This run uses the ASAP7 PDK with modified .lib files. The gates' delay, capacitance and power values were changed, so the results differ from those of the original ASAP7. The other PDK files (.lef, .gds, wire RC) are unchanged.

--- config.mk ---
export PLATFORM = asap7
export DESIGN_NAME = jump_ctrl
export DESIGN_NICKNAME = d
export VERILOG_FILES = /design/src/rtl/jump_pkg.sv /design/src/rtl/jump_ctrl_key_debounce.sv /design/src/rtl/jump_ctrl.sv
export SDC_FILE = /design/constraint.sdc
export NUM_CORES = 1
export LEC_CHECK = 0
export BUFFER_PORTS_ARGS = -buffer_cell BUFx2_ASAP7_75t_R
export CAP_MARGIN = 20
export CORE_UTILIZATION = 40
export CORNER = TC
export CTS_BUF_LIST = BUFx4_ASAP7_75t_R BUFx8_ASAP7_75t_R
export CTS_CLUSTER_SIZE = 12
export DETAILED_ROUTE_END_ITERATION = 16
export GPL_ROUTABILITY_DRIVEN = 0
export HOLD_SLACK_MARGIN = 10.0
export PLACE_DENSITY_LB_ADDON = 0.12
export REMOVE_ABC_BUFFERS = 1
export SETUP_SLACK_MARGIN = 15.0
export SLEW_MARGIN = 20
export SYNTH_ARGS = -nofsm -noshare
export SYNTH_HDL_FRONTEND = slang
export SYNTH_SLANG_ARGS = --single-unit
export TC_NLDM_LIB_FILES = /design/modified/asap7sc7p5t_AO_RVT_TT_nldm_211120.lib /design/modified/asap7sc7p5t_INVBUF_RVT_TT_nldm_220122.lib /design/modified/asap7sc7p5t_OA_RVT_TT_nldm_211120.lib /design/modified/asap7sc7p5t_SIMPLE_RVT_TT_nldm_211120.lib /design/modified/asap7sc7p5t_SEQ_RVT_TT_nldm_220123.lib
--- constraint.sdc ---
# times in ps, capacitances in fF
create_clock -name clk -period 400 [get_ports clk]
set_input_delay 60 -clock clk [delete_from_list [all_inputs] [get_ports clk]]
set_output_delay 60 -clock clk [all_outputs]
set_load 10 [all_outputs]
--- src/rtl/jump_pkg.sv ---
// jump_pkg: shared states, default parameters and width helpers for jump_ctrl.
package jump_pkg;

   typedef enum logic [1:0] {IDLE, RUN, WAIT_RELEASE} state_e;

   localparam int DEBOUNCE_CYCLES_DEF = 500000;
   localparam int STEP_DIV_DEF        = 1000000;
   localparam int JUMP_STEPS_DEF      = 8;
   localparam int STEP_W              = 4;

   // Counter width for a modulus n; never narrower than one bit.
   function automatic int cw(input int n);
      return (n > 1) ? $clog2(n) : 1;
   endfunction

   localparam int DB_W_DEF  = cw(DEBOUNCE_CYCLES_DEF);
   localparam int DIV_W_DEF = cw(STEP_DIV_DEF);

endpackage

--- src/rtl/jump_ctrl_key_debounce.sv ---
// key_debounce: 2-FF synchroniser plus stable-count debouncer for one button.
module key_debounce
   import jump_pkg::*;
#(
   parameter int CYCLES = DEBOUNCE_CYCLES_DEF
) (
   input  logic clk,
   input  logic rst,
   input  logic key_in,
   output logic key_db
);

   localparam int W = cw(CYCLES);

   logic         s1_q, s1_d, s2_q, s2_d, db_q, db_d;
   logic [W-1:0] cnt_q, cnt_d;
   logic         diff, hit;

   always_comb begin
      s1_d  = key_in;
      s2_d  = s1_q;
      diff  = s2_q != db_q;
      hit   = diff && (cnt_q == W'(CYCLES - 1));
      cnt_d = (diff && !hit) ? cnt_q + W'(1) : '0;
      db_d  = hit ? s2_q : db_q;
   end

   always_ff @(posedge clk) begin
      if (rst) begin
         s1_q  <= 1'b0;
         s2_q  <= 1'b0;
         db_q  <= 1'b0;
         cnt_q <= '0;
      end else begin
         s1_q  <= s1_d;
         s2_q  <= s2_d;
         db_q  <= db_d;
         cnt_q <= cnt_d;
      end
   end

   assign key_db = db_q;

endmodule

--- src/rtl/jump_ctrl.sv ---
// jump_ctrl: turns a debounced button press into JUMP_STEPS jump strobes
// spaced STEP_DIV cycles apart, re-arming only after the key is released.
module jump_ctrl
   import jump_pkg::*;
#(
   parameter int DEBOUNCE_CYCLES = DEBOUNCE_CYCLES_DEF,
   parameter int STEP_DIV        = STEP_DIV_DEF,
   parameter int JUMP_STEPS      = JUMP_STEPS_DEF
) (
   input  logic        clk,
   input  logic        rst,
   input  logic        key_in,
   output logic        jump,
   output logic        busy,
   output logic [3:0]  step_idx,
   output logic        landed
);

   localparam int DIV_W = cw(STEP_DIV);

   logic              key_db;
   state_e            state_q, state_d;
   logic [DIV_W-1:0]  div_q, div_d;
   logic [STEP_W-1:0] step_q, step_d;
   logic              db_prev_q, db_prev_d, press_q, press_d;
   logic              jump_q, jump_d, busy_q, busy_d, landed_q, landed_d;

   key_debounce #(.CYCLES(DEBOUNCE_CYCLES)) u_db (
      .clk    (clk),
      .rst    (rst),
      .key_in (key_in),
      .key_db (key_db)
   );

   always_comb begin
      state_d   = state_q;
      div_d     = div_q;
      step_d    = step_q;
      busy_d    = busy_q;
      jump_d    = 1'b0;
      landed_d  = 1'b0;
      db_prev_d = key_db;
      press_d   = key_db & ~db_prev_q;
      case (state_q)
         IDLE: if (press_q) begin
            state_d = RUN;
            div_d   = DIV_W'(STEP_DIV - 1);
            step_d  = '0;
            busy_d  = 1'b1;
         end
         // jump is registered, so it is raised as div steps 1 -> 0.
         RUN: if (div_q == '0) begin
            div_d  = DIV_W'(STEP_DIV - 1);
            step_d = step_q + STEP_W'(1);
            if (step_q == STEP_W'(JUMP_STEPS - 1)) begin
               state_d  = WAIT_RELEASE;
               landed_d = 1'b1;
               busy_d   = 1'b0;
            end
         end else begin
            div_d  = div_q - DIV_W'(1);
            jump_d = div_q == DIV_W'(1);
         end
         WAIT_RELEASE: state_d = key_db ? WAIT_RELEASE : IDLE;
         default: state_d = IDLE;
      endcase
   end

   always_ff @(posedge clk) begin
      if (rst) begin
         state_q   <= IDLE;
         div_q     <= '0;
         step_q    <= '0;
         db_prev_q <= 1'b0;
         press_q   <= 1'b0;
         jump_q    <= 1'b0;
         busy_q    <= 1'b0;
         landed_q  <= 1'b0;
      end else begin
         state_q   <= state_d;
         div_q     <= div_d;
         step_q    <= step_d;
         db_prev_q <= db_prev_d;
         press_q   <= press_d;
         jump_q    <= jump_d;
         busy_q    <= busy_d;
         landed_q  <= landed_d;
      end
   end

   assign jump     = jump_q;
   assign busy     = busy_q;
   assign step_idx = step_q;
   assign landed   = landed_q;

endmodule
--- asap7_excerpts/config.mk ---
# Excerpt of asap7/config.mk
# The design's config.mk overrides what is set with ?=.
export DONT_USE_CELLS          = *x1p*_ASAP7* *xp*_ASAP7*
export DONT_USE_CELLS          += SDF* ICG*
export IO_PLACER_H             ?= M4
export IO_PLACER_V             ?= M5
export PLACE_DENSITY ?= 0.60
export MIN_ROUTING_LAYER       ?= M2
export MIN_CLK_ROUTING_LAYER   ?= M4
export MAX_ROUTING_LAYER       ?= M7
--- asap7_excerpts/tech.lef ---
# Excerpt of asap7/lef/asap7_tech_1x_201209.lef
LAYER M1
  TYPE ROUTING ;
  DIRECTION VERTICAL ;
  PITCH 0.036 ;
  WIDTH 0.018 ;
END M1
LAYER M2
  TYPE ROUTING ;
  DIRECTION HORIZONTAL ;
  WIDTH 0.018 ;
  PITCH 0.045 0.036 ;
END M2
LAYER M3
  TYPE ROUTING ;
  DIRECTION VERTICAL ;
  PITCH 0.036 ;
  WIDTH 0.018 ;
END M3
LAYER M4
  TYPE ROUTING ;
  DIRECTION HORIZONTAL ;
  PITCH 0.048 ;
  WIDTH 0.024 ;
END M4
LAYER M5
  TYPE ROUTING ;
  DIRECTION VERTICAL ;
  PITCH 0.048 ;
  WIDTH 0.024 ;
END M5
LAYER M6
  TYPE ROUTING ;
  DIRECTION HORIZONTAL ;
  PITCH 0.064 ;
  WIDTH 0.032 ;
END M6
LAYER M7
  TYPE ROUTING ;
  DIRECTION VERTICAL ;
  PITCH 0.064 ;
  WIDTH 0.032 ;
  TYPE ROUTING ;
  DIRECTION VERTICAL ;
END M7
# Excerpt of asap7/lef/asap7sc7p5t_28_R_1x_220121a.lef
SITE asap7sc7p5t
  CLASS CORE ;
  SIZE 0.054 BY 0.270 ;
END asap7sc7p5t
--- asap7_excerpts/setRC.tcl ---
# Excerpt of asap7/setRC.tcl
# kohm/um and fF/um, for estimates until the routed wires are extracted.
set_layer_rc -layer M2 -resistance 4.62311E-02 -capacitance 1.84542E-01
set_layer_rc -layer M3 -resistance 3.63251E-02 -capacitance 1.53955E-01
set_layer_rc -layer M4 -resistance 2.03083E-02 -capacitance 1.89434E-01
set_layer_rc -layer M5 -resistance 1.93005E-02 -capacitance 1.71593E-01
set_layer_rc -layer M6 -resistance 1.18619E-02 -capacitance 1.76146E-01
set_layer_rc -layer M7 -resistance 1.25311E-02 -capacitance 1.47030E-01
set_wire_rc -signal -resistance 3.23151E-02 -capacitance 1.73323E-01
set_wire_rc -clock -resistance 5.13971E-02 -capacitance 1.44549E-01
--- asap7_excerpts/modified/cells.lib ---
/* modified .lib: these are not the original PDK's values */
/* An excerpt, not the whole library; the values are the modified ones that the flow read. Cells:
   for some kinds of gate, the type with the most instances after synthesis of the first run. It
   also covers part of the worst setup path after synthesis of the first run. Delay tables are given
   for some arcs of that path, cut to the rows and columns near its slews and loads. The other
   tables are samples, cut to their first index points. Units and nominal conditions, the same in
   each file, are given once. Everything else is left out. */
/* /design/modified/asap7sc7p5t_AO_RVT_TT_nldm_211120.lib (modified) */
library (asap7sc7p5t_AO_RVT_TT_nldm_211120) {
  delay_model : table_lookup;
  capacitive_load_unit (1,ff);
  leakage_power_unit : "1pW";
  time_unit : "1ps";
  voltage_unit : "1V";
  nom_voltage : 0.7;
  lu_table_template (delay_template_7x7_x1) {
    variable_1 : input_net_transition;
    variable_2 : total_output_net_capacitance;
  }
  cell (AO21x1_ASAP7_75t_R) {
    area : 0.08748;
    leakage_power () {
      value : 157.733;
    }
    pin (Y) {
      direction : output;
      function : "(A1 * A2) + (B)";
      timing () {
        related_pin : "A1";
        timing_sense : positive_unate;
        timing_type : combinational;
        cell_rise (delay_template_7x7_x1) {
          index_1 ("5, 10");
          index_2 ("0.72, 1.44, 2.88");
          values ( \
            "18.1748, 21.742, 28.2241", \
            "19.3824, 22.9479, 29.4241" \
          );
        }
      }
    }
    pin (A1) {
      direction : input;
      capacitance : 0.478181;
    }
    pin (A2) {
      direction : input;
      capacitance : 0.490217;
    }
    pin (B) {
      direction : input;
      capacitance : 0.490834;
    }
  }
}
/* /design/modified/asap7sc7p5t_INVBUF_RVT_TT_nldm_220122.lib (modified) */
library (asap7sc7p5t_INVBUF_RVT_TT_nldm_211120) {
  lu_table_template (delay_template_7x7_x1) {
    variable_1 : input_net_transition;
    variable_2 : total_output_net_capacitance;
  }
  cell (BUFx2_ASAP7_75t_R) {
    area : 0.0729;
    leakage_power () {
      value : 122.783;
    }
    pin (Y) {
      direction : output;
      function : "A";
    }
    pin (A) {
      direction : input;
      capacitance : 0.539622;
    }
  }
  cell (BUFx6f_ASAP7_75t_R) {
    area : 0.1458;
    pin (Y) {
      direction : output;
      function : "A";
      timing () {
        related_pin : "A";
        timing_sense : positive_unate;
        timing_type : combinational;
        cell_fall (delay_template_7x7_x1) {
          index_1 ("10, 20, 40");
          index_2 ("5.76, 11.52, 23.04");
          values ( \
            "20.3349, 24.1777, 31.0336", \
            "23.9485, 27.7916, 34.6312", \
            "30.1943, 34.171, 41.0667" \
          );
        }
      }
    }
    pin (A) {
      direction : input;
      capacitance : 1.2149;
    }
  }
  cell (INVx1_ASAP7_75t_R) {
    area : 0.04374;
    leakage_power () {
      value : 37.3459;
    }
    pin (Y) {
      direction : output;
      function : "!A";
      timing () {
        related_pin : "A";
        timing_sense : negative_unate;
        timing_type : combinational;
        cell_rise (delay_template_7x7_x1) {
          index_1 ("5, 10");
          index_2 ("0.72, 1.44, 2.88");
          values ( \
            "5.87108, 8.36506, 13.2392", \
            "7.39446, 9.87351, 14.716" \
          );
        }
      }
    }
    pin (A) {
      direction : input;
      capacitance : 0.508341;
    }
  }
}
/* /design/modified/asap7sc7p5t_OA_RVT_TT_nldm_211120.lib (modified) */
library (asap7sc7p5t_OA_RVT_TT_nldm_211120) {
  lu_table_template (delay_template_7x7_x1) {
    variable_1 : input_net_transition;
    variable_2 : total_output_net_capacitance;
  }
  cell (OA21x2_ASAP7_75t_R) {
    area : 0.10206;
    leakage_power () {
      value : 181.378;
    }
    pin (Y) {
      direction : output;
      function : "(A1 * B) + (A2 * B)";
    }
    pin (A1) {
      direction : input;
      capacitance : 0.549137;
    }
    pin (A2) {
      direction : input;
      capacitance : 0.579042;
    }
    pin (B) {
      direction : input;
      capacitance : 0.566927;
    }
  }
  cell (OA31x2_ASAP7_75t_R) {
    area : 0.2187;
    pin (Y) {
      direction : output;
      function : "(A1 * B1) + (A2 * B1) + (A3 * B1)";
      timing () {
        related_pin : "A3";
        timing_sense : positive_unate;
        timing_type : combinational;
        cell_fall (delay_template_7x7_x1) {
          index_1 ("20, 40");
          index_2 ("2.88, 5.76");
          values ( \
            "32.5543, 38.6083", \
            "38.0101, 44.1191" \
          );
        }
      }
    }
    pin (A1) {
      direction : input;
      capacitance : 0.872938;
    }
    pin (A2) {
      direction : input;
      capacitance : 0.877454;
    }
    pin (A3) {
      direction : input;
      capacitance : 1.053;
    }
    pin (B1) {
      direction : input;
      capacitance : 0.496782;
    }
  }
}
/* /design/modified/asap7sc7p5t_SIMPLE_RVT_TT_nldm_211120.lib (modified) */
library (asap7sc7p5t_SIMPLE_RVT_TT_nldm_211120) {
  lu_table_template (delay_template_7x7_x1) {
    variable_1 : input_net_transition;
    variable_2 : total_output_net_capacitance;
  }
  power_lut_template (power_template_7x7_x1) {
    variable_1 : input_transition_time;
    variable_2 : total_output_net_capacitance;
  }
  cell (AND2x2_ASAP7_75t_R) {
    area : 0.08748;
    pin (Y) {
      direction : output;
      function : "(A * B)";
      timing () {
        related_pin : "B";
        timing_sense : positive_unate;
        timing_type : combinational;
        cell_fall (delay_template_7x7_x1) {
          index_1 ("10, 20, 40");
          index_2 ("1.44, 2.88");
          values ( \
            "20.9049, 24.0476", \
            "24.6162, 27.7385", \
            "31.1409, 34.3716" \
          );
        }
      }
    }
    pin (A) {
      direction : input;
      capacitance : 0.497826;
    }
    pin (B) {
      direction : input;
      capacitance : 0.542112;
    }
  }
  cell (AND3x1_ASAP7_75t_R) {
    area : 0.08748;
    leakage_power () {
      value : 127.965;
    }
    pin (Y) {
      direction : output;
      function : "(A * B * C)";
      internal_power () {
        related_pin : "C";
        rise_power (power_template_7x7_x1) {
          index_1 ("5, 10");
          index_2 ("0.72, 1.44");
          values ( \
            "0.108649, 0.113389", \
            "0.105076, 0.109599" \
          );
        }
      }
    }
    pin (A) {
      direction : input;
      capacitance : 0.607448;
    }
    pin (B) {
      direction : input;
      capacitance : 0.569605;
    }
    pin (C) {
      direction : input;
      capacitance : 0.568859;
    }
  }
  cell (NAND2x1_ASAP7_75t_R) {
    area : 0.08748;
    leakage_power () {
      value : 116.781;
    }
    pin (Y) {
      direction : output;
      function : "(!A) + (!B)";
      timing () {
        related_pin : "A";
        timing_sense : negative_unate;
        timing_type : combinational;
        cell_rise (delay_template_7x7_x1) {
          index_1 ("5, 10");
          index_2 ("0.72, 1.44");
          values ( \
            "15.2543, 19.6117", \
            "17.776, 22.2764" \
          );
        }
      }
      internal_power () {
        related_pin : "B";
        rise_power (power_template_7x7_x1) {
          index_1 ("5, 10");
          index_2 ("0.72, 1.44");
          values ( \
            "0.174506, 0.181447", \
            "0.16764, 0.173079" \
          );
        }
      }
    }
    pin (A) {
      direction : input;
      capacitance : 0.722834;
    }
    pin (B) {
      direction : input;
      capacitance : 0.722942;
    }
  }
  cell (NOR2x1_ASAP7_75t_R) {
    area : 0.08748;
    leakage_power () {
      value : 81.2422;
    }
    pin (Y) {
      direction : output;
      function : "(!A * !B)";
      timing () {
        related_pin : "A";
        timing_sense : negative_unate;
        timing_type : combinational;
        cell_rise (delay_template_7x7_x1) {
          index_1 ("5, 10");
          index_2 ("0.72, 1.44, 2.88");
          values ( \
            "7.59685, 9.89336, 14.4175", \
            "8.8276, 11.1422, 15.6899" \
          );
        }
      }
    }
    pin (A) {
      direction : input;
      capacitance : 0.941278;
    }
    pin (B) {
      direction : input;
      capacitance : 0.956149;
    }
  }
  cell (OR4x1_ASAP7_75t_R) {
    area : 0.10206;
    leakage_power () {
      value : 61.2906;
    }
    pin (Y) {
      direction : output;
      function : "(A) + (B) + (C) + (D)";
    }
    pin (A) {
      direction : input;
      capacitance : 0.47694;
    }
    pin (B) {
      direction : input;
      capacitance : 0.441484;
    }
    pin (C) {
      direction : input;
      capacitance : 0.438222;
    }
    pin (D) {
      direction : input;
      capacitance : 0.453786;
    }
  }
  cell (OR5x1_ASAP7_75t_R) {
    area : 0.11664;
    pin (Y) {
      direction : output;
      function : "(A) + (B) + (C) + (D) + (E)";
      timing () {
        related_pin : "C";
        timing_sense : positive_unate;
        timing_type : combinational;
        cell_fall (delay_template_7x7_x1) {
          index_1 ("10, 20, 40, 80");
          index_2 ("1.44, 2.88, 5.76");
          values ( \
            "52.0602, 59.8393, 72.5418", \
            "54.2477, 62.0351, 74.7231", \
            "58.4043, 66.1673, 78.8625", \
            "65.3806, 73.3781, 86.2095" \
          );
        }
      }
    }
    pin (A) {
      direction : input;
      capacitance : 0.413329;
    }
    pin (B) {
      direction : input;
      capacitance : 0.375734;
    }
    pin (C) {
      direction : input;
      capacitance : 0.374405;
    }
    pin (D) {
      direction : input;
      capacitance : 0.374909;
    }
    pin (E) {
      direction : input;
      capacitance : 0.404755;
    }
  }
  cell (XNOR2x2_ASAP7_75t_R) {
    area : 0.16038;
    leakage_power () {
      value : 335.883;
    }
    pin (Y) {
      direction : output;
      function : "(A * B) + (!A * !B)";
      timing () {
        related_pin : "A";
        timing_sense : positive_unate;
        timing_type : combinational;
        when : "B";
        cell_rise (delay_template_7x7_x1) {
          index_1 ("5, 10");
          index_2 ("1.44, 2.88, 5.76");
          values ( \
            "19.4394, 22.72, 28.354", \
            "20.4643, 23.7446, 29.3796" \
          );
        }
      }
    }
    pin (A) {
      direction : input;
      capacitance : 1.06992;
    }
    pin (B) {
      direction : input;
      capacitance : 1.03438;
    }
  }
}
/* /design/modified/asap7sc7p5t_SEQ_RVT_TT_nldm_220123.lib (modified) */
library (asap7sc7p5t_SEQ_RVT_TT_nldm_220123) {
  lu_table_template (delay_template_7x7) {
    variable_1 : input_net_transition;
    variable_2 : total_output_net_capacitance;
  }
  power_lut_template (passive_power_template_7x1) {
    variable_1 : input_transition_time;
  }
  cell (DFFHQNx1_ASAP7_75t_R) {
    area : 0.2916;
    leakage_power () {
      value : 202.169;
    }
    pin (QN) {
      direction : output;
      function : "IQN";
      timing () {
        related_pin : "CLK";
        timing_sense : non_unate;
        timing_type : rising_edge;
        cell_fall (delay_template_7x7) {
          index_1 ("5, 10, 20");
          index_2 ("2.88, 5.76");
          values ( \
            "66.0183, 79.9357", \
            "67.9651, 81.883", \
            "71.6288, 85.5502" \
          );
        }
      }
    }
    pin (CLK) {
      direction : input;
      capacitance : 0.375041;
      internal_power () {
        when : "(!D * !QN)";
        fall_power (passive_power_template_7x1) {
          index_1 ("5, 10, 20");
          values ( \
            "0.482023, 0.47914, 0.474185" \
          );
        }
      }
    }
    pin (D) {
      direction : input;
      capacitance : 0.441469;
    }
    ff (IQN,IQNN) {
      clocked_on : "CLK";
      next_state : "!D";
    }
  }
}
(results with the modified .lib)
Use of the excerpt's cells after synthesis of the first run
{"lib_cell": "DFFHQNx1", "count": 53, "total_area_um2": 15.455}
{"lib_cell": "INVx1", "count": 26, "total_area_um2": 1.137}
{"lib_cell": "AND3x1", "count": 23, "total_area_um2": 2.012}
{"lib_cell": "NAND2x1", "count": 14, "total_area_um2": 1.225}
{"lib_cell": "AO21x1", "count": 13, "total_area_um2": 1.137}
{"lib_cell": "BUFx2", "count": 13, "total_area_um2": 0.948}
{"lib_cell": "AND2x2", "count": 11, "total_area_um2": 0.962}
{"lib_cell": "NOR2x1", "count": 11, "total_area_um2": 0.962}
{"lib_cell": "OR4x1", "count": 10, "total_area_um2": 1.021}
{"lib_cell": "OA21x2", "count": 9, "total_area_um2": 0.919}
{"lib_cell": "XNOR2x2", "count": 5, "total_area_um2": 0.802}
{"lib_cell": "OR5x1", "count": 5, "total_area_um2": 0.583}
{"lib_cell": "OA31x2", "count": 2, "total_area_um2": 0.437}
{"lib_cell": "BUFx6f", "count": 1, "total_area_um2": 0.146}
{"lib_cell": "other types (21)", "count": 95, "total_area_um2": 12.393}
{"lib_cell": "all cells", "count": 291, "total_area_um2": 40.139}

Slew, load and delay along the worst setup path after synthesis of the first run
No wires, ideal clock.
{"block": "synth_path_start", "kind": "reg-to-reg", "launch_clock_arrival_ps": 0.0}
{"lib_cell": "DFFHQNx1", "pins": "CLK->QN", "edge_in_out": "rise->fall", "in_slew_ps": 0.0, "fanout": 6, "output_load_fF": 3.94, "arc_delay_ps": 69.2}
{"lib_cell": "OR5x1", "pins": "A->Y", "edge_in_out": "fall->fall", "in_slew_ps": 46.7, "fanout": 5, "output_load_fF": 3.24, "arc_delay_ps": 63.9}
{"lib_cell": "OR5x1", "pins": "C->Y", "edge_in_out": "fall->fall", "in_slew_ps": 36.4, "fanout": 3, "output_load_fF": 2.67, "arc_delay_ps": 64.3}
{"lib_cell": "OA31x2", "pins": "A3->Y", "edge_in_out": "fall->fall", "in_slew_ps": 32.5, "fanout": 9, "output_load_fF": 5.76, "arc_delay_ps": 42.1}
{"lib_cell": "BUFx6f", "pins": "A->Y", "edge_in_out": "fall->fall", "in_slew_ps": 28.6, "fanout": 10, "output_load_fF": 7.70, "arc_delay_ps": 27.9}
{"lib_cell": "AND2x2", "pins": "B->Y", "edge_in_out": "fall->fall", "in_slew_ps": 14.2, "fanout": 1, "output_load_fF": 0.44, "arc_delay_ps": 20.3}
{"block": "synth_capture", "t_arrival_ps": 287.7, "required_ps": 393.7, "slack_ps": 106.0}

(results with the modified .lib)
==> results summary, run 1 <==
The run finished with clean final reports. The total number of clock tree sinks came out at 53. Among the stages of the critical path, the cell type that occurs most often is OR5x1_ASAP7_75t_R.

STA classifies the critical path endpoint as a flip-flop. The number of setup violations in the final report came out at 0. The cell count after placement came out at 364. STA classifies the critical path startpoint as a flip-flop. The first-pass GRT wire length is 1150 um. The share of the core filled with cells came out at 44.3%. The number of max-cap violations came out at 0.

The post-layout net count is 302. The warning count from the yosys run came out at 1. The number of standard-cell rows in the floorplan came out at 36.

Timing would allow up to 2950 MHz. The time the worst path needs with I/O delays and setup came out at 339 ps. The count of mapped cells out of synthesis came out at 291. The worst supply voltage drop on vdd came out at 0.00156 V. Measured along the y axis, the die boundary spans 12.0 um. The clock edge transition at the registers on the reported setup and hold paths came out at 27 ps. The layout cell share with drive strength beyond 1 came out at 26.3%. The post-layout instance area came out at 43.1 um2. The critical path arrival is 396 ps. The worst setup path is of the reg2reg kind. Entering global routing, the biggest net connects 19 pins.

Leaving out fill and tap cells, the most frequent cell in the layout is DFFHQNx1_ASAP7_75t_R. The largest stage delay on the critical path came out at 81 ps. The die span in x came out at 12.0 um. The via density per instance is 7.26. Of all flip-flops after synthesis, the portion carrying an async set or reset was 0%.

The required time of the critical path came out at 457 ps. Setup repair after global routing left no endpoint under its margin. The number of buffers created by CTS came out at 5. The leftover overflow at the end of global routing came out at 0.

The summed negative setup slack over all endpoints is 0 ps. The library cells used most frequently in the layout, excluding fill and tap cells, are 53 x DFFHQNx1_ASAP7_75t_R, 27 x INVx1_ASAP7_75t_R, 23 x AND3x1_ASAP7_75t_R. The effective utilization at floorplan came out at 41.3%.

The post-cts repair resize count came out at 0. The wire length reported by the detailed router is 722 um. The slowest stage of the critical path is the DFFHQNx1_ASAP7_75t_R cell. The detailed router's first-iteration violation count is 104. The final clock skew is 3.29 ps. Dividing the detail-routed wire length by the instance count gives 1.94 um. The average size of a mapped cell came out at 0.138 um2. The count of antenna-violating nets left after detailed routing is 0. The total chip power came out at 207 uW. The largest fanout on the critical path is 18. The total DRC errors in the routed layout came out at 0. The number of vias in the routed layout is 2701. Hold repair after CTS inserted 0 buffers. The area of the placeable core is 97.1 um2. Synthesis inferred 53 register bits. The I/O pin count is 10. The critical path goes through OR5x1 > OR5x1 > OA31x2 > OA211x2. The cell at the root of the clock tree is BUFx4_ASAP7_75t_R. After legalization and detailed placement, the total HPWL measured 521 um. The static power due to leakage is 43.4 nW. The number of iterations in the first detailed-routing pass is 3.

The number of distinct library cells after synthesis is 35. The global-route total usage across every layer came out at 6.06%. The worst reg-to-reg setup slack is 61 ps. The count of cells in the finished layout, fillers not included, comes to 372. The total die area came out at 144 um2. The TritonCTS clock tree is built. The number of buffers on the longest clock path came out at 2. The clock latency on the worst-skew pair is 59 ps. The standard cell area after detailed placement is 42.3 um2.

The path class of the tightest hold or removal check is in2reg. The number of setup buffers added after CTS is 0. The final-report max-slew violation count came to 0. In the synthesized netlist the dominant register cell turns out to be DFFHQNx1_ASAP7_75t_R. Summing every instance area after synthesis gives 40.1 um2. The H-tree was split into 2 levels. The fraction of the cycle the final worst path needs came out at 84.8%. The number of hold-slack violations in the final timing report is 0. The area growth from synthesis to final layout came out at 7.26%.

Headroom to the max-slew limit came out at 56.6%. For the pin with the worst max-slew slack, the measured transition is 139 ps. The final-layout fill cell count came out at 490.

The number of port buffers came out at 9. The via count of the first global-routing pass came out at 2381. The number of diodes added for antenna fixing came out at 0. Summing the sequential cell areas from Yosys gives 38.5% of the chip area. The power density over the cells came out at 4810 nW/um2.
[cells in the mapped netlist (9+ instances only)]
library cell / number / area (um2)
DFFHQNx1_ASAP7_75t_R: 53 / 15.5
INVx1_ASAP7_75t_R: 26 / 1.14
AND3x1_ASAP7_75t_R: 23 / 2.01
AND4x1_ASAP7_75t_R: 18 / 1.84
NAND2x1_ASAP7_75t_R: 14 / 1.22
AO21x1_ASAP7_75t_R: 13 / 1.14
BUFx2_ASAP7_75t_R: 13 / 0.948
AND2x2_ASAP7_75t_R: 11 / 0.962
NOR2x1_ASAP7_75t_R: 11 / 0.962
OR4x1_ASAP7_75t_R: 10 / 1.02
AOI21x1_ASAP7_75t_R: 9 / 1.05
OA21x2_ASAP7_75t_R: 9 / 0.919
[metrics by stage]
| stage | hold slack, ps | setup WS [ps] |
|---|---|---|
| after floorplan | 48.9 | 88.5 |
| after global placement | 51.0 | 70.7 |
| after detailed placement | 51.6 | 66.5 |
| after CTS | 13.7 | 62.7 |
| after global routing | 11.6 | 51.7 |
| final | 15.2 | 60.8 |
[cell type report]
type | count | area [um2] | share of cell area, %
flip-flops and latches | 53 | 15.5 | 35.9
multi-input cells | 198 | 22.5 | 52.2
inverters | 26 | 1.14 | 2.64
clock inverters | 3 | 0.219 | 0.508
well taps | 72 | 2.10 | 4.88
repair buffers | 15 | 1.18 | 2.74
clock buffers | 5 | 0.510 | 1.19
[worst paths after layout]
check / startpoint / end / cells after the start
max: u_db.cnt_q[0]$_SDFF_PP0_ / u_db.cnt_q[17]$_SDFF_PP0_ / 4
min: key_in / u_db.s1_q$_SDFF_PP0_ / 2
max reg2reg: u_db.cnt_q[0]$_SDFF_PP0_ / u_db.cnt_q[17]$_SDFF_PP0_ / 4
min reg2reg: u_db.s1_q$_SDFF_PP0_ / u_db.s2_q$_SDFF_PP0_ / 1
[state kept, by name (all words and copies together) (netlist names), 2 cells and up]
register    cells
u_db.cnt_q     19
state_q         2
step_idx        4
div_q          20
[per-layer routing]
metal  up-vias  part of all wire [%]  global-route usage (%)  wire length, um
M7           -                     0                       0                0
M1        1078                     -                       -                -
M2        1493                    49                    16.6              351
M3         115                    44                    10.2              317
M4          15                   5.8                    1.57               42
M5           0                   1.7                    1.43               12
M6           0                     0                       0                0
[worst max-delay path, delay by kind of cell (launching register included)]
family	cells	cell delay (ps)
AOI/OAI and AO/OA	2	119
DFF	1	81
and+or+nand+nor	2	133
[logic make-up (layout without fill, tap and decap cells)]
| kind of cell | count (synthesis) | count (layout) | synth area share, % |
|---|---|---|---|
| simple gates | 126 | 126 | 31.6 |
| xor+xnor | 8 | 8 | 3.20 |
| compound gates | 64 | 64 | 21.2 |
| flops | 53 | 53 | 38.5 |
| buf+inv | 40 | 49 | 5.56 |
[report_power, final]
group	switching (mW)	leakage, nW	internal, mW	total [mW]
registers	0.000299	10.2	0.131	0.131
logic	0.00302	32.5	0.00138	0.00444
clock network	0.0449	0.705	0.0265	0.0714
Power figures use the tool's default switching activity.
==> inputs of run 2 (changes only) <==
==> constraint.sdc (replaced) <==
# times in ps, capacitances in fF
create_clock -name clk -period 320 [get_ports clk]
set_input_delay 48 -clock clk [delete_from_list [all_inputs] [get_ports clk]]
set_output_delay 48 -clock clk [all_outputs]
set_load 10 [all_outputs]
(results with the modified .lib)
==> results summary, run 2 (synthesis results as in run 1) <==
The required time of the critical path came to 377 ps (was 457 ps). The final-layout fill cell count is 486 (was 490). The critical path arrival came out at 354 ps (was 396 ps).

The total die area is 144 um2 (unchanged). The via density per instance was 6.97 (was 7.26). The total chip power is 266 uW (was 207 uW). Cells along the critical path: OR5x1 > OR5x1 > OA31x2 > OA211x2 (unchanged). The number of max-cap violations is 0 (unchanged). The cell type with the highest occurrence count on the critical path is OR5x1_ASAP7_75t_R (unchanged). The power density over the cells is 5970 nW/um2 (was 4810 nW/um2). The final-report max-slew violation count is 0 (unchanged).

The summed negative setup slack over all endpoints was 0 ps (unchanged). The first-pass GRT wire length was 1180 um (was 1150 um). The clock latency on the worst-skew pair came out at 60 ps (was 59 ps). The slew at the pin closest to its max-slew limit came out at 139 ps (about the same). The element type at the critical path start is a flip-flop (unchanged). The total DRC errors in the routed layout is 0 (unchanged).

The die height is 12.0 um (unchanged). The length of routed M4 wiring came out at 49 um (was 42 um). The largest fanout on the critical path came to 12 (was 18). The worst hold-check path type is in2reg (unchanged).

The number of hold-slack violations in the final timing report is 0 (unchanged). The maximum clock rate came out at 3370 MHz (was 2950 MHz). The final clock skew came to 4.24 ps (was 3.29 ps). The number of diodes added for antenna fixing was 0 (unchanged). The highest metal layer used by the detailed router is M5 (unchanged). The slowest stage cell on the critical path is DFFHQNx1_ASAP7_75t_R (unchanged).

The cell at the root of the clock tree is BUFx4_ASAP7_75t_R (unchanged). The effective utilization at floorplan is 41.3% (unchanged). The final instance count without filler cells came to 388 (was 372). The number of flip-flops in the largest register came out at 20 (unchanged). The area growth from synthesis to final layout came out at 10.9% (was 7.26%). The most common cell after layout, fill and taps aside is DFFHQNx1_ASAP7_75t_R (unchanged). The HPWL reported at the end of detailed placement is 530 um (was 521 um). The total number of clock tree sinks is 53 (unchanged). The number of buffers on the longest clock path is 2 (unchanged).

The post-cts repair resize count came to 0 (unchanged). The wire length reported by the detailed router was 717 um (was 722 um). The worst hold slack across all endpoints was 19.6 ps (was 15.2 ps).

The detailed router's first-iteration violation count is 91 (was 104). The number of standard-cell rows in the floorplan is 36 (unchanged). The number of buffers created by CTS is 5 (unchanged). The global-route total usage across every layer is 6.18% (was 6.06%). The post-placement worst setup slack was 24.0 ps (was 66.5 ps). The number of setup violations in the final report came out at 0 (unchanged). The worst supply voltage drop on vdd is 0.00217 V (was 0.00156 V). The headroom to the max-slew limit is 56.7% (was 56.6%). The largest stage delay on the critical path came out at 69 ps (was 81 ps). The static power due to leakage came out at 46.1 nW (was 43.4 nW). The largest register by flop count is div_q (unchanged). The layout cell share with drive strength beyond 1 came out at 30.4% (was 26.3%). Most used cells in the layout excluding fill and tap cells: 53 x DFFHQNx1_ASAP7_75t_R, 26 x INVx1_ASAP7_75t_R, 23 x AND3x1_ASAP7_75t_R (was 53 x DFFHQNx1_ASAP7_75t_R, 27 x INVx1_ASAP7_75t_R, 23 x AND3x1_ASAP7_75t_R).

The clock edge transition at the registers on the reported setup and hold paths came to 29 ps (was 27 ps). The time the worst path needs with I/O delays and setup came to 297 ps (was 339 ps). The area of the placeable core came out at 97.1 um2 (unchanged). The die span in x is 12.0 um (unchanged).

The cell count after placement is 377 (was 364). Result of the run: finished clean (unchanged). Setup repair after global routing missed its margin: no (unchanged).

The count of antenna-violating nets left after detailed routing is 0 (unchanged). The fraction of the cycle the final worst path needs came to 92.8% (was 84.8%). The number of port buffers is 9 (unchanged). The leftover overflow at the end of global routing came out at 0 (unchanged). The path type of the worst setup path was reg2reg (unchanged).

The number of iterations in the first detailed-routing pass came to 3 (unchanged). The TritonCTS clock tree was built (unchanged). The H-tree level count came out at 2 (unchanged). The sum of M3 wire segment lengths after detailed routing came to 320 um (was 317 um).

The post-layout net count came out at 318 (was 302). The I/O pin count came out at 10 (unchanged). The setup slack of the critical path after layout came out at 23.2 ps (was 60.8 ps). The largest net degree at the start of global routing came out at 19 (unchanged).

The number of vias in the routed layout is 2706 (was 2701). The M2 routed wirelength after detailed routing was 337 um (was 351 um). The via count of the first global-routing pass is 2534 (was 2381).

The mean routed wirelength per cell is 1.85 um (was 1.94 um). The kind of end point of the critical path is a flip-flop (unchanged).
## run 2: changes by cell type in the layout (fill, tap and decap cells not counted)
cell | before | now
INVx3_ASAP7_75t_R | 1 | 0
INVx5_ASAP7_75t_R | 1 | 0
INVx4_ASAP7_75t_R | 0 | 1
BUFx3_ASAP7_75t_R | 6 | 20
INVx6_ASAP7_75t_R | 0 | 2
BUFx2_ASAP7_75t_R | 9 | 11
INVx1_ASAP7_75t_R | 27 | 26
## run 2: layout make-up
type | count | area (um2) | share of cell area, %
multi-input cells | 198 | 22.5 | 50.4
flip-flops and latches | 53 | 15.5 | 34.7
well taps | 72 | 2.10 | 4.72
clock inverters | 3 | 0.321 | 0.720
inverters | 26 | 1.14 | 2.55
repair buffers | 31 | 2.55 | 5.73
clock buffers | 5 | 0.510 | 1.15
## run 2: timing repair
action	CTS	global route
endpoints found under the setup margin	0	6
endpoints found under the hold margin	2	0
setup buffers	0	1
hold buffers	2	0
## run 2: layer usage
layer	vias to the layer above	global-route usage [%]
M5	0	1.23
M3	113	11.3
M6	0	0
M7	-	0
M4	14	1.44
M2	1469	16.2
M1	1110	-
## run 2: path summary, 6_finish.rpt
kind                                    end  cells after the start  slack (ps)                     start
hold reg to reg        u_db.s2_q$_SDFF_PP0_                      1          50      u_db.s1_q$_SDFF_PP0_
setup reg to reg  u_db.cnt_q[17]$_SDFF_PP0_                      4          23  u_db.cnt_q[4]$_SDFF_PP0_
setup / recovery  u_db.cnt_q[17]$_SDFF_PP0_                      4          23  u_db.cnt_q[4]$_SDFF_PP0_
hold / removal         u_db.s1_q$_SDFF_PP0_                      3          20                    key_in
## run 2: where the power goes
group          total [mW]  switching, mW  internal [mW]
combinational     0.00678        0.00408        0.00266
clock              0.0950         0.0600         0.0350
sequential          0.164       0.000234          0.164
total               0.266         0.0643          0.201
## run 2: worst max-delay path, delay by kind of cell, from the launching register on
kind | cells | cell delay, ps
simple gates | 2 | 122
compound gates | 2 | 102
flops | 1 | 69
## run 2: stage by stage
stage          cell area [um2]  utilization (%)
6_report                  44.5             45.9
5_1_grt                   44.5             45.9
4_1_cts                   44.4             45.8
3_5_place_dp              43.5             44.8
3_3_place_gp              43.5             44.8
2_1_floorplan             39.0                -
==> inputs of run 3 (changes only) <==
--- a/config.mk
+++ b/config.mk
@@ -7,6 +7,7 @@
 export LEC_CHECK = 0
 export BUFFER_PORTS_ARGS = -buffer_cell BUFx2_ASAP7_75t_R
 export CAP_MARGIN = 20
+export CORE_MARGIN = 1
 export CORE_UTILIZATION = 40
 export CORNER = TC
 export CTS_BUF_LIST = BUFx4_ASAP7_75t_R BUFx8_ASAP7_75t_R
@@ -14,6 +15,7 @@
 export DETAILED_ROUTE_END_ITERATION = 16
 export GPL_ROUTABILITY_DRIVEN = 0
 export HOLD_SLACK_MARGIN = 10.0
+export MAX_ROUTING_LAYER = M5
 export PLACE_DENSITY_LB_ADDON = 0.12
 export REMOVE_ABC_BUFFERS = 1
 export SETUP_SLACK_MARGIN = 15.0
(results with the modified .lib)
==> results summary, run 3 (synthesis results as in run 1) <==
The start point of the critical path is u_db.cnt_q[4]$_SDFF_PP0_ (unchanged). The first-pass GRT wire length came to 1180 um (unchanged). The via count of the first global-routing pass came out at 2426 (was 2534). The TritonCTS clock tree is built (unchanged).

The most common cell after layout, fill and taps aside is DFFHQNx1_ASAP7_75t_R (unchanged). The number of port buffers came out at 9 (unchanged). The slew at the pin closest to its max-slew limit came out at 142 ps (was 139 ps). The post-cts repair resize count is 0 (unchanged).

Most used cells in the layout excluding fill and tap cells: 53 x DFFHQNx1_ASAP7_75t_R, 26 x INVx1_ASAP7_75t_R, 23 x AND3x1_ASAP7_75t_R (unchanged). The total die area came to 144 um2 (unchanged). The global-route total usage across every layer is 7.98% (was 6.18%). The setup slack of the critical path after layout came out at 23.2 ps (about the same). The total number of clock tree sinks came to 53 (unchanged).

The area growth from synthesis to final layout is 10.2% (was 10.9%). The headroom to the max-slew limit came out at 55.8% (was 56.7%). The detailed router's first-iteration violation count came out at 40 (was 91). The number of max-cap violations came to 0 (unchanged). The worst hold-check path type is in2reg (unchanged).

The cell at the root of the clock tree is BUFx4_ASAP7_75t_R (unchanged). The number of buffers on the longest clock path came out at 2 (unchanged). The path type of the worst setup path was reg2reg (unchanged). The share of the core filled with cells is 45.5% (was 45.9%). The static power due to leakage came to 45.7 nW (was 46.1 nW).

The element type at the critical path start is a flip-flop (unchanged). Setup repair after global routing missed its margin: no (unchanged). The terminus of the critical flop-to-flop path was u_db.cnt_q[17]$_SDFF_PP0_ (unchanged). The area of the placeable core is 97.1 um2 (unchanged). The number of standard-cell rows in the floorplan came out at 36 (unchanged).

The startpoint of the most critical register-to-register path is u_db.cnt_q[4]$_SDFF_PP0_ (unchanged). The leftover overflow at the end of global routing was 0 (unchanged). The I/O pin count is 10 (unchanged).

The worst supply voltage drop on vdd is 0.00178 V (was 0.00217 V). The count of antenna-violating nets left after detailed routing came out at 0 (unchanged). The worst hold slack across all endpoints is 11.2 ps (was 19.6 ps). The worst reg-to-reg setup slack is 23 ps (about the same). The final clock skew is 3.20 ps (was 4.24 ps). The post-layout net count came out at 315 (was 318).

The power density over the cells is 5830 nW/um2 (was 5970 nW/um2). The number of hold-slack violations in the final timing report came to 0 (unchanged). The die span in x came out at 12.0 um (unchanged).

The cell count after placement is 375 (was 377). The layout cell share with drive strength beyond 1 came out at 29.7% (was 30.4%). The time the worst path needs with I/O delays and setup came out at 297 ps (about the same).

The via density per instance is 7.08 (was 6.97). The number of flip-flops in the largest register was 20 (unchanged). The total chip power is 258 uW (was 266 uW). The critical path arrival came to 352 ps (was 354 ps). The H-tree level count came out at 2 (unchanged). The total DRC errors in the routed layout was 0 (unchanged). The cell depth of the worst min-delay path is 3 (unchanged). The kind of end point of the critical path was a flip-flop (unchanged). The number of buffers created by CTS came to 5 (unchanged). The fraction of the cycle the final worst path needs is 92.7% (was 92.8%). The final-report max-slew violation count is 0 (unchanged). The hold path endpoint was u_db.cnt_q[4]$_SDFF_PP0_ (was u_db.s1_q$_SDFF_PP0_). The die height was 12.0 um (unchanged). The post-placement worst setup slack came to 25.1 ps (was 24.0 ps). The mean routed wirelength per cell was 1.89 um (was 1.85 um). The logic depth of the worst register-to-register path came out at 4 (unchanged). The largest register by flop count is div_q (unchanged). The number of iterations in the first detailed-routing pass came to 4 (was 3). The number of diodes added for antenna fixing is 0 (unchanged). The required time of the critical path is 376 ps (was 377 ps).

The number of vias in the routed layout is 2726 (was 2706). The largest fanout on the critical path is 12 (unchanged). The clock edge transition at the registers on the reported setup and hold paths came to 27 ps (was 29 ps). The maximum clock rate came out at 3370 MHz (about the same). The largest net degree at the start of global routing is 17 (was 19). The effective utilization at floorplan is 41.3% (unchanged). The critical hold path startpoint is rst (was key_in).

The summed negative setup slack over all endpoints was 0 ps (unchanged). The final instance count without filler cells is 385 (was 388). The clock latency on the worst-skew pair came out at 58 ps (was 60 ps). The number of setup violations in the final report came to 0 (unchanged).

The standard cell area after detailed placement came to 43.3 um2 (was 43.5 um2). Result of the run: finished clean (unchanged). The post-layout instance area is 44.2 um2 (was 44.5 um2). The wire length reported by the detailed router came out at 727 um (was 717 um).

The HPWL reported at the end of detailed placement is 531 um (was 530 um).
## run 3: layer usage
| layer | vias to the layer above | global-route usage (%) | wire [um] |
|---|---|---|---|
| M1 | 1104 | - | - |
| M2 | 1509 | 16.6 | 353 |
| M3 | 99 | 11.0 | 328 |
| M4 | 14 | 1.30 | 35 |
| M5 | 0 | 1.09 | 9 |
| M6 | 0 | - | 0 |
| M7 | - | - | 0 |
## run 3: worst max path at each step
stage	slack [ps]	cells past startpoint	to
after CTS	20	4	u_db.cnt_q[17]$_SDFF_PP0_
after global routing	17	4	u_db.cnt_q[17]$_SDFF_PP0_
after global placement	27	4	u_db.cnt_q[17]$_SDFF_PP0_
after floorplan	8	4	u_db.cnt_q[17]$_SDFF_PP0_
final	23	4	u_db.cnt_q[17]$_SDFF_PP0_
after detailed placement	25	4	u_db.cnt_q[17]$_SDFF_PP0_
## run 3: final cells by class
cell class	count	area, um2
Fill cell	498	52.9
Tap cell	72	2.10
Clock inverter	3	0.204
Timing Repair Buffer	28	2.36
Multi-Input combinational cell	198	22.5
Clock buffer	5	0.510
Sequential cell	53	15.5
Inverter	26	1.14
## run 3: power by group
group          switching (mW)  internal (mW)
registers            0.000232          0.164
logic                 0.00406        0.00249
clock network          0.0547         0.0326
total                  0.0590          0.199
## run 3: repair_timing
| item | 4_1_cts | 5_1_grt |
|---|---|---|
| endpoints found under the hold margin | 1 | 0 |
| setup buffers | 0 | 1 |
| setup endpoints to repair | 0 | 1 |
| hold buffers | 1 | 0 |
## run 3: critical path, stage by stage (launching register included)
cell and delay (ps):
DFFHQNx1_ASAP7_75t_R 67, OR5x1_ASAP7_75t_R 58, OR5x1_ASAP7_75t_R 62, OA31x2_ASAP7_75t_R 50, OA211x2_ASAP7_75t_R 53
